<file path="config.mk">
export PLATFORM = ihp-sg13g2
export DESIGN_NAME = load_store_unit
export DESIGN_NICKNAME = d
export VERILOG_FILES = /design/src/rtl/load_store_unit.sv
export SDC_FILE = /design/constraint.sdc
export NUM_CORES = 1
export LEC_CHECK = 0
export ABC_AREA = 1
export BUFFER_PORTS_ARGS = -buffer_cell sg13g2_buf_2
export CAP_MARGIN = 10
export CORE_ASPECT_RATIO = 0.75
export CORE_MARGIN = 20
export CORE_UTILIZATION = 56
export CTS_CLUSTER_DIAMETER = 50
export DETAILED_ROUTE_END_ITERATION = 12
export PLACE_DENSITY = 0.92
export SETUP_SLACK_MARGIN = 0.3
export SYNTH_ARGS = -nofsm -noshare
export SYNTH_HDL_FRONTEND = slang
export SYNTH_SLANG_ARGS = --single-unit
</file>
<file path="constraint.sdc">
create_clock -name clk -period 3 [get_ports clk]
set_input_delay 0.45 -clock clk [delete_from_list [all_inputs] [get_ports clk]]
set_output_delay 0.45 -clock clk [all_outputs]
set_load 0.1 [all_outputs]
</file>
<file path="src/rtl/load_store_unit.sv">
// load_store_unit: initiator side of the word-only data-memory interface.
// Accepts load/store requests over valid/ready, performs word reads and
// writes to data_memory, extracts and extends byte/half loads, and merges
// sub-word stores with a read-modify-write sequence.
// Optional build macro LSU_RANGE_CHECK_EN: when defined, any request whose
// address lies beyond the attached memory is answered with an error and no
// access; when undefined, the word index wraps modulo MEM_WORDS.
module load_store_unit #(
  parameter int MEM_WORDS = 64,
  parameter int IDX_W     = 6
) (
  input  logic        clk,
  input  logic        reset,
  input  logic        req_valid,
  output logic        req_ready,
  input  logic        req_we,
  input  logic [1:0]  req_size,
  input  logic        req_unsigned,
  input  logic [31:0] req_addr,
  input  logic [31:0] req_wdata,
  output logic        resp_valid,
  input  logic        resp_ready,
  output logic [31:0] resp_rdata,
  output logic        resp_err,
  output logic [31:0] mem_addr,
  output logic        mem_memread,
  output logic        mem_memwrite,
  output logic [31:0] mem_wdata,
  input  logic [31:0] mem_rdata
);

  typedef enum logic [1:0] {
    IDLE  = 2'b00,
    READ  = 2'b01,
    WRITE = 2'b10,
    RESP  = 2'b11
  } state_t;

  localparam logic [1:0]  SIZE_B   = 2'b00;
  localparam logic [1:0]  SIZE_H   = 2'b01;
  localparam logic [1:0]  SIZE_W   = 2'b10;
  localparam logic [31:0] IDX_MASK = 32'(MEM_WORDS - 1);

  // Pick the addressed lane out of a memory word and extend it to 32 bits.
  function automatic logic [31:0] load_extend(
    input logic [31:0] word,
    input logic [1:0]  off,
    input logic [1:0]  size,
    input logic        uns
  );
    logic [7:0]  b;
    logic [15:0] h;
    logic [31:0] r;
    case (off)
      2'b00:   b = word[7:0];
      2'b01:   b = word[15:8];
      2'b10:   b = word[23:16];
      default: b = word[31:24];
    endcase
    h = off[1] ? word[31:16] : word[15:0];
    case (size)
      SIZE_B:  r = uns ? {24'h000000, b} : {{24{b[7]}}, b};
      SIZE_H:  r = uns ? {16'h0000, h} : {{16{h[15]}}, h};
      default: r = word;
    endcase
    return r;
  endfunction

  // Merge right-justified store data into the addressed lane of a word.
  function automatic logic [31:0] merge_store(
    input logic [31:0] word,
    input logic [31:0] wdata,
    input logic [1:0]  off,
    input logic [1:0]  size
  );
    logic [31:0] m;
    m = word;
    case (size)
      SIZE_B: begin
        case (off)
          2'b00:   m[7:0]   = wdata[7:0];
          2'b01:   m[15:8]  = wdata[7:0];
          2'b10:   m[23:16] = wdata[7:0];
          default: m[31:24] = wdata[7:0];
        endcase
      end
      SIZE_H: begin
        if (off[1]) begin
          m[31:16] = wdata[15:0];
        end else begin
          m[15:0] = wdata[15:0];
        end
      end
      default: m = wdata;
    endcase
    return m;
  endfunction

  state_t        state_r;
  logic          req_ready_r;
  logic          resp_valid_r;
  logic [31:0]   resp_rdata_r;
  logic          resp_err_r;
  logic [31:0]   mem_addr_r;
  logic          mem_memread_r;
  logic          mem_memwrite_r;
  logic [31:0]   mem_wdata_r;

  logic          we_r;
  logic [1:0]    size_r;
  logic          uns_r;
  logic [1:0]    off_r;
  logic [31:0]   wdata_r;

  logic          size_err_s;
  logic          range_err_s;
  logic          req_err_s;
  logic [IDX_W-1:0] req_idx_s;
  logic          accept_s;

  // Alignment and size legality of the request currently offered.
  always_comb begin
    size_err_s = 1'b0;
    case (req_size)
      SIZE_B:  size_err_s = 1'b0;
      SIZE_H:  size_err_s = req_addr[0];
      SIZE_W:  size_err_s = (req_addr[1:0] != 2'b00);
      default: size_err_s = 1'b1;
    endcase
  end

`ifdef LSU_RANGE_CHECK_EN
  assign range_err_s = (req_addr[31:IDX_W+2] != '0);
`else
  logic unused_addr_hi_s;
  assign range_err_s      = 1'b0;
  assign unused_addr_hi_s = ^req_addr[31:IDX_W+2];
`endif

  assign req_err_s = size_err_s | range_err_s;
  assign req_idx_s = req_addr[IDX_W+1:2] & IDX_MASK[IDX_W-1:0];
  assign accept_s  = req_valid & req_ready_r;

  // Request/response sequencer; all interface outputs are registered here.
  always_ff @(posedge clk or negedge reset) begin
    if (!reset) begin
      state_r        <= IDLE;
      req_ready_r    <= 1'b0;
      resp_valid_r   <= 1'b0;
      resp_rdata_r   <= 32'h0000_0000;
      resp_err_r     <= 1'b0;
      mem_addr_r     <= 32'h0000_0000;
      mem_memread_r  <= 1'b0;
      mem_memwrite_r <= 1'b0;
      mem_wdata_r    <= 32'h0000_0000;
      we_r           <= 1'b0;
      size_r         <= 2'b00;
      uns_r          <= 1'b0;
      off_r          <= 2'b00;
      wdata_r        <= 32'h0000_0000;
    end else begin
      case (state_r)
        IDLE: begin
          if (accept_s) begin
            we_r        <= req_we;
            size_r      <= req_size;
            uns_r       <= req_unsigned;
            off_r       <= req_addr[1:0];
            wdata_r     <= req_wdata;
            req_ready_r <= 1'b0;
            if (req_err_s) begin
              // Illegal request: answer immediately, never touch memory.
              state_r      <= RESP;
              resp_valid_r <= 1'b1;
              resp_err_r   <= 1'b1;
              resp_rdata_r <= 32'h0000_0000;
            end else if (!req_we || (req_size != SIZE_W)) begin
              // Loads and sub-word stores both need the current word.
              state_r       <= READ;
              mem_memread_r <= 1'b1;
              mem_addr_r    <= {{(32-IDX_W){1'b0}}, req_idx_s};
            end else begin
              state_r        <= WRITE;
              mem_memwrite_r <= 1'b1;
              mem_addr_r     <= {{(32-IDX_W){1'b0}}, req_idx_s};
              mem_wdata_r    <= req_wdata;
            end
          end else begin
            req_ready_r <= 1'b1;
          end
        end
        READ: begin
          mem_memread_r <= 1'b0;
          if (we_r) begin
            state_r        <= WRITE;
            mem_memwrite_r <= 1'b1;
            mem_wdata_r    <= merge_store(mem_rdata, wdata_r, off_r, size_r);
          end else begin
            state_r      <= RESP;
            resp_valid_r <= 1'b1;
            resp_err_r   <= 1'b0;
            resp_rdata_r <= load_extend(mem_rdata, off_r, size_r, uns_r);
          end
        end
        WRITE: begin
          mem_memwrite_r <= 1'b0;
          state_r        <= RESP;
          resp_valid_r   <= 1'b1;
          resp_err_r     <= 1'b0;
          resp_rdata_r   <= 32'h0000_0000;
        end
        RESP: begin
          if (resp_ready) begin
            state_r      <= IDLE;
            resp_valid_r <= 1'b0;
            req_ready_r  <= 1'b1;
          end else begin
            state_r      <= RESP;
          end
        end
        default: begin
          state_r        <= IDLE;
          req_ready_r    <= 1'b0;
          resp_valid_r   <= 1'b0;
          mem_memread_r  <= 1'b0;
          mem_memwrite_r <= 1'b0;
        end
      endcase
    end
  end

  assign req_ready    = req_ready_r;
  assign resp_valid   = resp_valid_r;
  assign resp_rdata   = resp_rdata_r;
  assign resp_err     = resp_err_r;
  assign mem_addr     = mem_addr_r;
  assign mem_memread  = mem_memread_r;
  assign mem_memwrite = mem_memwrite_r;
  assign mem_wdata    = mem_wdata_r;

endmodule

</file>
==> results of run 1 <==
[worst reg2reg max path: cells and delay by family, from the launching register on]
family | cells | stage delay (ns)
buf+inv | 5 | 0.66
simple gates | 5 | 0.62
flops | 1 | 0.27
compound gates | 1 | 0.06
[flip-flops by register name (all words and copies together), names as in the netlist]
name and cells:
mem_wdata 32, resp_rdata 32, wdata_r 32, mem_addr 6, off_r 2, size_r 2
state_r 2, mem_memread 1, mem_memwrite 1, req_ready 1, resp_err 1, resp_valid 1
uns_r 1, we_r 1
[cells in the final DEF, fill, tap and decap left out, types with 2 or more instances in the layout]
cell type,Yosys,routed
tielo,1,26
nand2_2,10,10
buf_2,13,154
inv_1,60,73
nand3b_1,3,3
buf_16,0,16
nand2_1,300,300
dfrbpq_1,115,115
nand2b_1,6,6
a22oi_1,17,17
o21ai_1,58,58
buf_1,36,79
mux2_1,22,22
buf_8,16,33
nand3_1,58,58
a21oi_1,46,46
inv_4,2,2
nor2b_1,8,8
inv_2,4,4
nand4_1,3,3
nor2_1,36,36
nor2_2,6,6
nor3_1,4,4
[cell type report]
| cell class | count | share of cell area, % |
|---|---|---|
| multi-input cells | 580 | 33.6 |
| inverters | 67 | 2.69 |
| clock inverters | 13 | 0.481 |
| flip-flops and latches | 115 | 38.3 |
| clock buffers | 49 | 10.2 |
| repair buffers | 233 | 13.4 |
| tie cells | 26 | 1.28 |
[cell families after synthesis]
| family | count (synthesis) | share of synthesized area, % |
|---|---|---|
| other cells | 1 | 0.0613 |
| mux | 22 | 3.37 |
| compound gates | 123 | 9.76 |
| buf+inv | 139 | 10.6 |
| flops | 115 | 47.6 |
| simple gates | 435 | 28.6 |
[per-stage QoR]
step | setup slack (ns) | utilization [%] | power (uW) | cells | area [um2]
global placement | 1.09 | 64.8 | 6990 | 1021 | 13100
global route | 1.11 | 72.6 | 9810 | 1083 | 14700
detailed placement | 1.03 | 64.8 | 7110 | 1021 | 13100
floorplan | 1.61 | - | 6420 | 860 | 12000
finish | 1.27 | 72.6 | 9410 | 1083 | 14700
CTS | 1.25 | 72.6 | 9370 | 1083 | 14700
[worst max path at each step]
| stage | start | endpoint | cells past startpoint |
|---|---|---|---|
| 6_report | state_r[1] | mem_wdata[2] | 11 |
| 4_1_cts | state_r[1] | mem_wdata[2] | 11 |
| 3_3_place_gp | req_valid | mem_wdata[2] | 12 |
| 2_1_floorplan | req_ready | mem_wdata[12] | 10 |
| 5_1_grt | state_r[1] | mem_wdata[23] | 11 |
| 3_5_place_dp | req_valid | mem_wdata[2] | 12 |
[layer usage]
metal   track usage [%]  vias up  wire length [um]
Metal3             19.2      271             13900
Metal5           0.0103        -                36
Metal4            0.795        7              1800
Metal2             27.0     2900             14500
Metal1                -     3203                 -
[report_power, final]
group	switching, uW	internal, uW	total [uW]
Sequential	272	3020	3290
Clock	624	1590	2210
Combinational	2920	978	3900
Total	3820	5590	9410
==> metrics, run 1 <==
mapped cell area 11800 um2; # IOs 205; CTS clk-pin slew, worst paths 0.02 ns; Worst EP arrival 1.97 ns; Die Wd 208 um; Post-CTS Setup Inserts 0; Syn. warnings 1; Max clock buf depth 3; Antenna Cells 0; GPL Wtd Cong 0.550; CTS sink count 115; final period utilization 57.6%; Setup violations, final 0; Remaining Overflow, GRT 0; Synth area leaders dfrbpq_1 (48%), nand2_1 (18%), nand3_1 (4.4%), o21ai_1 (4.4%), a21oi_1 (3.5%); Main synth FF type dfrbpq_1; vias in the first global route 6354; ANT nets after route 0; Multi-input gate area 4940 um2; Final Max Slew Viols 0; Setup TNS Final 0 ns; worst hold path type in2reg; CP Buf/Inv Count 5; sequential-to-total area share from yosys stat 47.6%; Pwr Density 640 nW/um2; Cell variety after synth 27; CP delay by family, top buffers and inverters; RSZ-0062 raised after global routing false; CTS HTree Levels 5; Worst Clk Skew 0.0106 ns; average cell area after synthesis 14.2 um2; setup slack, reg-to-reg 1.27 ns; CP Launch Type flip-flop; failing checks fanout limit; hold_buf cts 0; Req. time, crit path 3.24 ns; worst vdd ir 0.00865 V; drt initial violations 378; CORE AREA 20300 um2; first-pass GRT wire length 44.9 mm; Cells after Synth 835; CP most frequent cell buf_1; top-count cell post-synth nand2_1; die height 166 um; DR WL/cell 27.9 um; CP Class reg2reg; worst r2r dst mem_wdata[2]; hold worst-path end wdata_r[2]; Slew @ Worst Pin 0.346 ns; critical path endpoint category flip-flop; Num CTS Buffers 49; # rows 32; antenna violations before repair 0; area grow syn2layout 24.2%; Clock Latency Late Sink 0.37 ns; pin count of the biggest net entering global routing 17; final hold slack 0.257 ns; top post-synthesis cells by count nand2_1 (300), dfrbpq_1 (115), inv_1 (60); min-delay src req_wdata[2]; Root Driver buf_8; Vias/cell 5.89; status complete, but fails checks; minimum clock period 1.73 ns; nets@finish 1176; Worst R2R Path Depth 11; Initial Utilization 58.4%; Fill cells 916; drt first pass iters 4; DIE AREA 34500 um2; CP max stage cell nand3_1; post-synth top area share 47.6%; f_max 0.579 GHz; Synth Register Bits 115; Reg area 5630 um2; Port Buffers 154; maxcap violations 0; Rel. slew slack 86.2%; Reg-to-Reg Start state_r[1]; TritonCTS clock tree built; hpwl dp 23.9 mm; CP cell instances nor2_2, nand2_2, inv_2, nor2_2, nand3_1, inv_8, buf_1, buf_1, buf_1, nor2_1, a21oi_1; Lkg Pwr 0.462 uW; final hold violation count 0; max-fanout violation count 1; Residual DRC 0; cts repair resizes 0; crit-path max FO 8; fraction of layout cells with a size suffix above 1 21.1%; drt total wl 30.2 mm; cell taking the most area after synthesis dfrbpq_1; cell count of the worst hold path 3; via count 6381; Tapcells 0; largest stage delay on the critical path 0.31 ns; All-Layer GR Usage 11.6%
(Power assumes the default switching activity.)
==> run 2, diff against run 1 <==
ABC_AREA = 0   (was 1)
CORE_UTILIZATION = 53   (was 56)
PLACE_DENSITY = 0.88   (was 0.92)
clock period = 1.7 ns   (was 3 ns; I/O delays follow)
==> run 2 against run 1 <==
The run still ends with fanout limit unresolved. Global-route usage fell by 0.15 points. Core utilization fell by 1.3 points. Power rose by 67%. Clock-buffer cell count rose by 1. Die area rose by 0.36%. Register-to-register slack got worse by 0.92 ns. Synthesized cell count fell by 19%. Non-clock buffer count rose by 23. Flip-flop and latch count did not move. Worst hold slack got worse by 0.17 ns. Clock power rose by 78%. Critical endpoint is now mem_wdata[18].
==> metrics, run 2 <==
via count 5944 (was 6381); Reg-to-Reg Start req_ready (was state_r[1]); max-fanout violation count 1 (unchanged); pin count of the biggest net entering global routing 17 (unchanged); Levels on crit path 7 (was 11); Clock Latency Late Sink 0.36 ns (was 0.37 ns); most common cell after layout, fill and taps aside buf_2 (was nand2_1); Synth Register Bits 115 (unchanged); drt first pass iters 5 (was 4); die height 166 um (about the same); hpwl dp 23.2 mm (was 23.9 mm); DR WL/cell 32.1 um (was 27.9 um); GPL Wtd Cong 0.579 (was 0.550); maxcap violations 0 (unchanged); sequential-to-total area share from yosys stat 50.1% (was 47.6%); post-synth top area share 50.1% (was 47.6%); Die Wd 208 um (about the same); CORE AREA 20300 um2 (about the same); DIE AREA 34600 um2 (was 34500 um2); cell count of the worst hold path 2 (was 3); vias in the first global route 6073 (was 6354); critical path endpoint category flip-flop (unchanged); critical path launch point req_ready (was state_r[1]); average cell area after synthesis 16.7 um2 (was 14.2 um2); crit-path max FO 8 (unchanged); # rows 32 (unchanged); mapped cell area 11300 um2 (was 11800 um2); # IOs 205 (unchanged); minimum clock period 1.35 ns (was 1.73 ns); final hold slack 0.0864 ns (was 0.257 ns); final period utilization 79.5% (was 57.6%); antenna violations before repair 0 (unchanged); Int Pwr 9700 uW (was 5590 uW); CTS HTree Levels 5 (unchanged); CTS clk-pin slew, worst paths 0.02 ns (about the same); first-pass GRT wire length 44.3 mm (was 44.9 mm); Lkg Pwr 0.494 uW (was 0.462 uW); hold_buf cts 0 (unchanged); Syn. warnings 1 (unchanged); f_max 0.740 GHz (was 0.579 GHz); Req. time, crit path 1.95 ns (was 3.24 ns); worst vdd ir 0.0126 V (was 0.00865 V); non-filler cells, final 934 (was 1083); Worst R2R Path Depth 7 (was 11); Max clock buf depth 3 (unchanged); area grow syn2layout 28.6% (was 24.2%); TritonCTS clock tree built (unchanged); CTS sink count 115 (unchanged); top-count cell post-synth dfrbpq_1 (was nand2_1); Rel. slew slack 84.8% (was 86.2%); Pwr Density 1080 nW/um2 (was 640 nW/um2); Clk pwr share 25.1% (was 23.5%); Residual DRC 0 (unchanged); dpl cells 866 (was 1021); Initial Utilization 55.4% (was 58.4%); Tapcells 0 (unchanged); CP delay by family, top buffers and inverters (unchanged); cell taking the most area after synthesis dfrbpq_1 (unchanged); RSZ-0062 raised after global routing true (was false); Setup TNS Final 0 ns (unchanged); drt initial violations 487 (was 378); Placement Cell Area 12700 um2 (was 13100 um2); Main synth FF type dfrbpq_1 (unchanged); worst hold path type in2reg (unchanged); Slew @ Worst Pin 0.381 ns (was 0.346 ns); Cell variety after synth 32 (was 27); largest stage delay on the critical path 0.22 ns (was 0.31 ns); final hold violation count 0 (unchanged); Final Max Slew Viols 0 (unchanged); Cells after Synth 674 (was 835); Setup violations, final 0 (unchanged); CP Launch Type flip-flop (unchanged); Root Driver buf_8 (unchanged); Remaining Overflow, GRT 0 (unchanged); Num CTS Buffers 49 (unchanged); drt total wl 30.0 mm (was 30.2 mm); fraction of layout cells with a size suffix above 1 27.3% (was 21.1%); CP cell instances and2_2, nand4_1, a21o_2, buf_1, buf_1, buf_2, a21o_1 (was nor2_2, nand2_2, inv_2, nor2_2, nand3_1, inv_8, buf_1, buf_1, buf_1, nor2_1, a21oi_1); Fill cells 866 (was 916); sequential share of power 36.4% (was 35.0%); CP max stage cell a21o_2 (was nand3_1); Sw Pwr 5980 uW (was 3820 uW); top post-synthesis cells by count dfrbpq_1 (115), o21ai_1 (74), nand2_1 (66) (was nand2_1 (300), dfrbpq_1 (115), inv_1 (60)); Port Buffers 154 (unchanged); nets@finish 1026 (was 1176); CP Buf/Inv Count 3 (was 5); Synth area leaders dfrbpq_1 (50%), o21ai_1 (6.0%), mux2_1 (5.6%), a21o_1 (4.6%), nand2_1 (4.3%) (was dfrbpq_1 (48%), nand2_1 (18%), nand3_1 (4.4%), o21ai_1 (4.4%), a21oi_1 (3.5%)); Worst Clk Skew 0.00609 ns (was 0.0106 ns); post-route design area 14500 um2 (was 14700 um2); Comb pwr share 38.5% (was 41.5%); CP most frequent cell buf_1 (unchanged); status complete, but fails checks (unchanged); min-delay src req_addr[6] (was req_wdata[2]); Antenna Cells 0 (unchanged); All-Layer GR Usage 11.4% (was 11.6%); ANT nets after route 0 (unchanged); most frequent cells in the layout buf_2 (171), dfrbpq_1 (112), buf_1 (84) (was nand2_1 (300), buf_2 (154), dfrbpq_1 (115)); switching share of power 38.1% (was 40.6%); CP Class reg2reg (unchanged); failing checks fanout limit (unchanged); Worst EP arrival 1.60 ns (was 1.97 ns); Vias/cell 6.36 (was 5.89)
-- run 2: changes by cell type after synthesis, moves of 13 or more --
cell      change
o21ai_1      +16
mux2_1       +13
nand3_1      -37
nor2_1       -19
nand2_1     -234
a21o_1       +40
inv_1        -14
a221oi_1     +28
buf_2        +15
-- run 2: metal layers --
layer   wire (um)  GRT usage, %
Metal2      14400          26.9
Metal3      13800          19.0
Metal4       1660         0.515
Metal5         38             0
-- run 2: cell type report --
type,instances,area [um2],share of cell area (%)
clock inverter,13,70.8,0.489
inverter,46,250,1.73
clock buffer,50,1510,10.4
tie,26,189,1.30
timing repair buffer,256,2180,15.1
sequential,115,5640,39.0
multi-input combinational,428,4630,32.0
-- run 2: what timing repair did --
action / in CTS / in global routing
setup endpoints to repair: 22 / 56
gates resized for setup: 5 / 24
setup buffers: 1 / 4
pin swaps: 2 / 5
gates cloned: 0 / 0
endpoints found under the hold margin: 0 / 0
-- run 2: final timing paths --
check                           slack, ns              to
min in group asynchronous            0.14     mem_addr[4]
worst min-delay path                 0.09     mem_addr[4]
worst max register to register       0.35   mem_wdata[18]
worst min register to register       0.29   mem_wdata[28]
max in group asynchronous            1.03  resp_rdata[16]
worst max-delay path                 0.35   mem_wdata[18]
-- run 2: cell families after synthesis --
group,Yosys count,synth area share (%)
mux,36,5.98
other cells,1,0.0645
buf+inv,130,9.33
compound gates,222,21.5
flops,115,50.1
simple gates,170,13.1
-- run 2: stage by stage --
| step | utilization, % | total power [uW] | setup slack, ns |
|---|---|---|---|
| 6_report | 71.2 | 15700 | 0.349 |
| 3_5_place_dp | 62.7 | 11500 | 0.202 |
| 2_1_floorplan | - | 10200 | 0.419 |
| 5_1_grt | 71.2 | 16300 | 0.300 |
| 4_1_cts | 70.6 | 15500 | 0.274 |
| 3_3_place_gp | 62.7 | 11400 | 0.218 |
-- run 2: worst reg2reg max path, stage delays in order, from the launching register on --
cell	delay, ns
dfrbpq_2	0.19
and2_2	0.14
nand4_1	0.16
a21o_2	0.22
buf_1	0.12
buf_1	0.14
buf_2	0.14
a21o_1	0.13
-- run 2: power by group through the flow --
stage / registers [uW] / logic, uW / clock network, uW
global route: 5780 / 6390 / 4080
global placement: 5690 / 5690 / 0
floorplan: 7640 / 2580 / 0
CTS: 5700 / 5900 / 3930
finish: 5710 / 6040 / 3930
detailed placement: 5710 / 5820 / 0
==> run 3, diff against run 2 <==
CORE_UTILIZATION = 48   (was 53)
PLACE_DENSITY = 0.85   (was 0.88)
clock period = 1.1 ns   (was 1.7 ns; I/O delays follow)
==> run 3 against run 2 <==
The run ends with fanout limit, setup timing unresolved. Design area rose by 44%. Non-clock buffer count grew 206. Cell count up 22%. Largest cell class is now non-clock buffers. Largest power group unchanged. Highest routed layer unchanged.
==> metrics, run 3 (synthesized netlist as in run 2, its figures left out) <==
via count 8322 (was 5944); final period utilization 122% (was 79.5%); fraction of layout cells with a size suffix above 1 43.3% (was 27.3%); die height 173 um (was 166 um); DIE AREA 37400 um2 (was 34600 um2); hpwl dp 23.9 mm (was 23.2 mm); critical path endpoint category flip-flop (unchanged); Vias/cell 7.31 (was 6.36); antenna violations before repair 0 (unchanged); CORE AREA 22700 um2 (was 20300 um2); GPL Wtd Cong 0.570 (was 0.579); most frequent cells in the layout buf_1 (148), buf_2 (129), buf_16 (102) (was buf_2 (171), dfrbpq_1 (112), buf_1 (84)); min-delay src req_wdata[24] (was req_addr[6]); largest stage delay on the critical path 0.24 ns (was 0.22 ns); Metal2 Track Usage GR 37.8% (was 26.9%); Pwr Density 1570 nW/um2 (was 1080 nW/um2); Fill cells 393 (was 866); Die Wd 217 um (was 208 um); Req. time, crit path 1.35 ns (was 1.95 ns); CP most frequent cell buf_1 (unchanged); CP delay by family, top compound AO/OA/AOI/OAI gates (was buffers and inverters); drt total wl 51.2 mm (was 30.0 mm); Setup violations, final 111 (was 0); Antenna Cells 0 (unchanged); Root Driver buf_8 (unchanged); CTS clk-pin slew, worst paths 0.03 ns (was 0.02 ns); status complete, but fails checks (unchanged); drt first pass iters 5 (unchanged); CTS HTree Levels 5 (unchanged); cell count of the worst hold path 2 (unchanged); Num CTS Buffers 49 (unchanged); CP Class reg2reg (unchanged); Metal3 GRT Util 19.9% (was 19.0%); CTS sink count 115 (unchanged); minimum clock period 1.34 ns (was 1.35 ns); CP Buf/Inv Count 3 (unchanged); nets@finish 1232 (was 1026); Final Core Density 91.9% (was 71.2%); Reg-to-Reg Start size_r[0] (was req_ready); DR WL/cell 44.9 um (was 32.1 um); Port Buffers 154 (unchanged); Worst EP arrival 1.60 ns (about the same); most common cell after layout, fill and taps aside buf_1 (was buf_2); Slew @ Worst Pin 0.285 ns (was 0.381 ns); worst hold path type in2reg (unchanged); Worst Slack Setup Final -0.244 ns (was 0.349 ns); CP max stage cell a221oi_1 (was a21o_2); grt Metal4 use 1.52% (was 0.515%); Initial Utilization 49.6% (was 55.4%); final hold violation count 0 (unchanged); CP cell instances buf_1, buf_2, buf_1, a21oi_1, a221oi_1, nor4_2, a21o_1 (was and2_2, nand4_1, a21o_2, buf_1, buf_1, buf_2, a21o_1); non-filler cells, final 1139 (was 934); global routing's busiest layer Metal2 (unchanged); vias in the first global route 7074 (was 6073); pin count of the biggest net entering global routing 17 (unchanged); Worst R2R Path Depth 7 (unchanged); Residual DRC 0 (unchanged); drt initial violations 903 (was 487); first-pass GRT wire length 57.5 mm (was 44.3 mm); Max clock buf depth 3 (unchanged); setup slack, reg-to-reg -0.24 ns (was 0.35 ns); hold worst-path end wdata_r[24] (was mem_addr[4]); TritonCTS clock tree built (unchanged); Tapcells 0 (unchanged); area grow syn2layout 85.3% (was 28.6%); worst r2r dst mem_wdata[27] (was mem_wdata[18]); CP Launch Type flip-flop (unchanged); Final Max Slew Viols 0 (unchanged); maxcap violations 0 (unchanged); RSZ-0062 raised after global routing true (unchanged); All-Layer GR Usage 14.1% (was 11.4%); Setup TNS Final -12.09 ns (was 0 ns); Worst Clk Skew 0.0101 ns (was 0.00609 ns); ANT nets after route 0 (unchanged); Lkg Pwr 0.460 uW (was 0.494 uW); # IOs 205 (unchanged); # rows 34 (was 32); Placement Cell Area 13400 um2 (was 12700 um2); post-route design area 20900 um2 (was 14500 um2); failing checks fanout limit, setup timing (was fanout limit); dpl cells 908 (was 866); Remaining Overflow, GRT 0 (unchanged); worst vdd ir 0.0166 V (was 0.0126 V); f_max 0.744 GHz (was 0.740 GHz); crit-path max FO 7 (was 8); Clock Latency Late Sink 0.38 ns (was 0.36 ns); max-fanout violation count 1 (unchanged); final hold slack 0.0197 ns (was 0.0864 ns); Rel. slew slack 88.6% (was 84.8%)
==> run 3: cell count changes in the layout (fill, tap and decap cells not counted), moves of 19 or more <==
cell	before	now
buf_16	16	102
dfrbpq_1	112	34
dfrbpq_2	3	81
buf_1	84	148
buf_8	33	92
buf_2	171	129
dlygate4sd3_1	0	32
a21oi_1	41	22
a21oi_2	13	32
==> run 3: worst max-delay path by stage <==
stage / depth (start not counted) / endpoint / start
6_report: 7 / mem_wdata[27] / size_r[0]
2_1_floorplan: 9 / mem_wdata[15] / req_ready
5_1_grt: 8 / mem_wdata[31] / size_r[0]
3_3_place_gp: 8 / resp_rdata[4] / off_r[1]
4_1_cts: 7 / mem_wdata[22] / req_ready
3_5_place_dp: 7 / resp_rdata[22] / off_r[1]
==> run 3: stage by stage <==
| step | power, uW | worst slack (ns) |
|---|---|---|
| 3_3_place_gp | 18300 | -0.0788 |
| 3_5_place_dp | 18500 | -0.116 |
| 4_1_cts | 29200 | -0.0692 |
| 5_1_grt | 33500 | -0.272 |
| 2_1_floorplan | 15900 | -0.155 |
| 6_report | 32800 | -0.244 |
==> run 3: layout make-up <==
class,instances,area (um2),share of cell area (%)
Timing Repair Buffer,462,8180,39.2
Tie cell,26,189,0.905
Multi-Input combinational cell,428,4880,23.4
Inverter,46,256,1.23
Sequential cell,115,5780,27.7
Clock buffer,49,1500,7.21
Clock inverter,13,70.8,0.339
==> run 3: repair_timing <==
action / in CTS / in global routing
resized for setup: 395 / 114
endpoints found under the hold margin: 30 / 2
hold buffers: 30 / 2
pin swaps: 46 / 50
endpoints found under the setup margin: 190 / 190
setup buffers: 78 / 59
==> run 3: power by group <==
group	switching [uW]	total [uW]	internal (uW)
clock	1970	6320	4350
sequential	1440	9690	8250
combinational	8760	16700	7990
==> run 3: metal layers <==
layer,share of wire (%),routed length [um]
Metal4,16,8190
Metal5,0.74,376
Metal2,47,23900
Metal3,36,18700
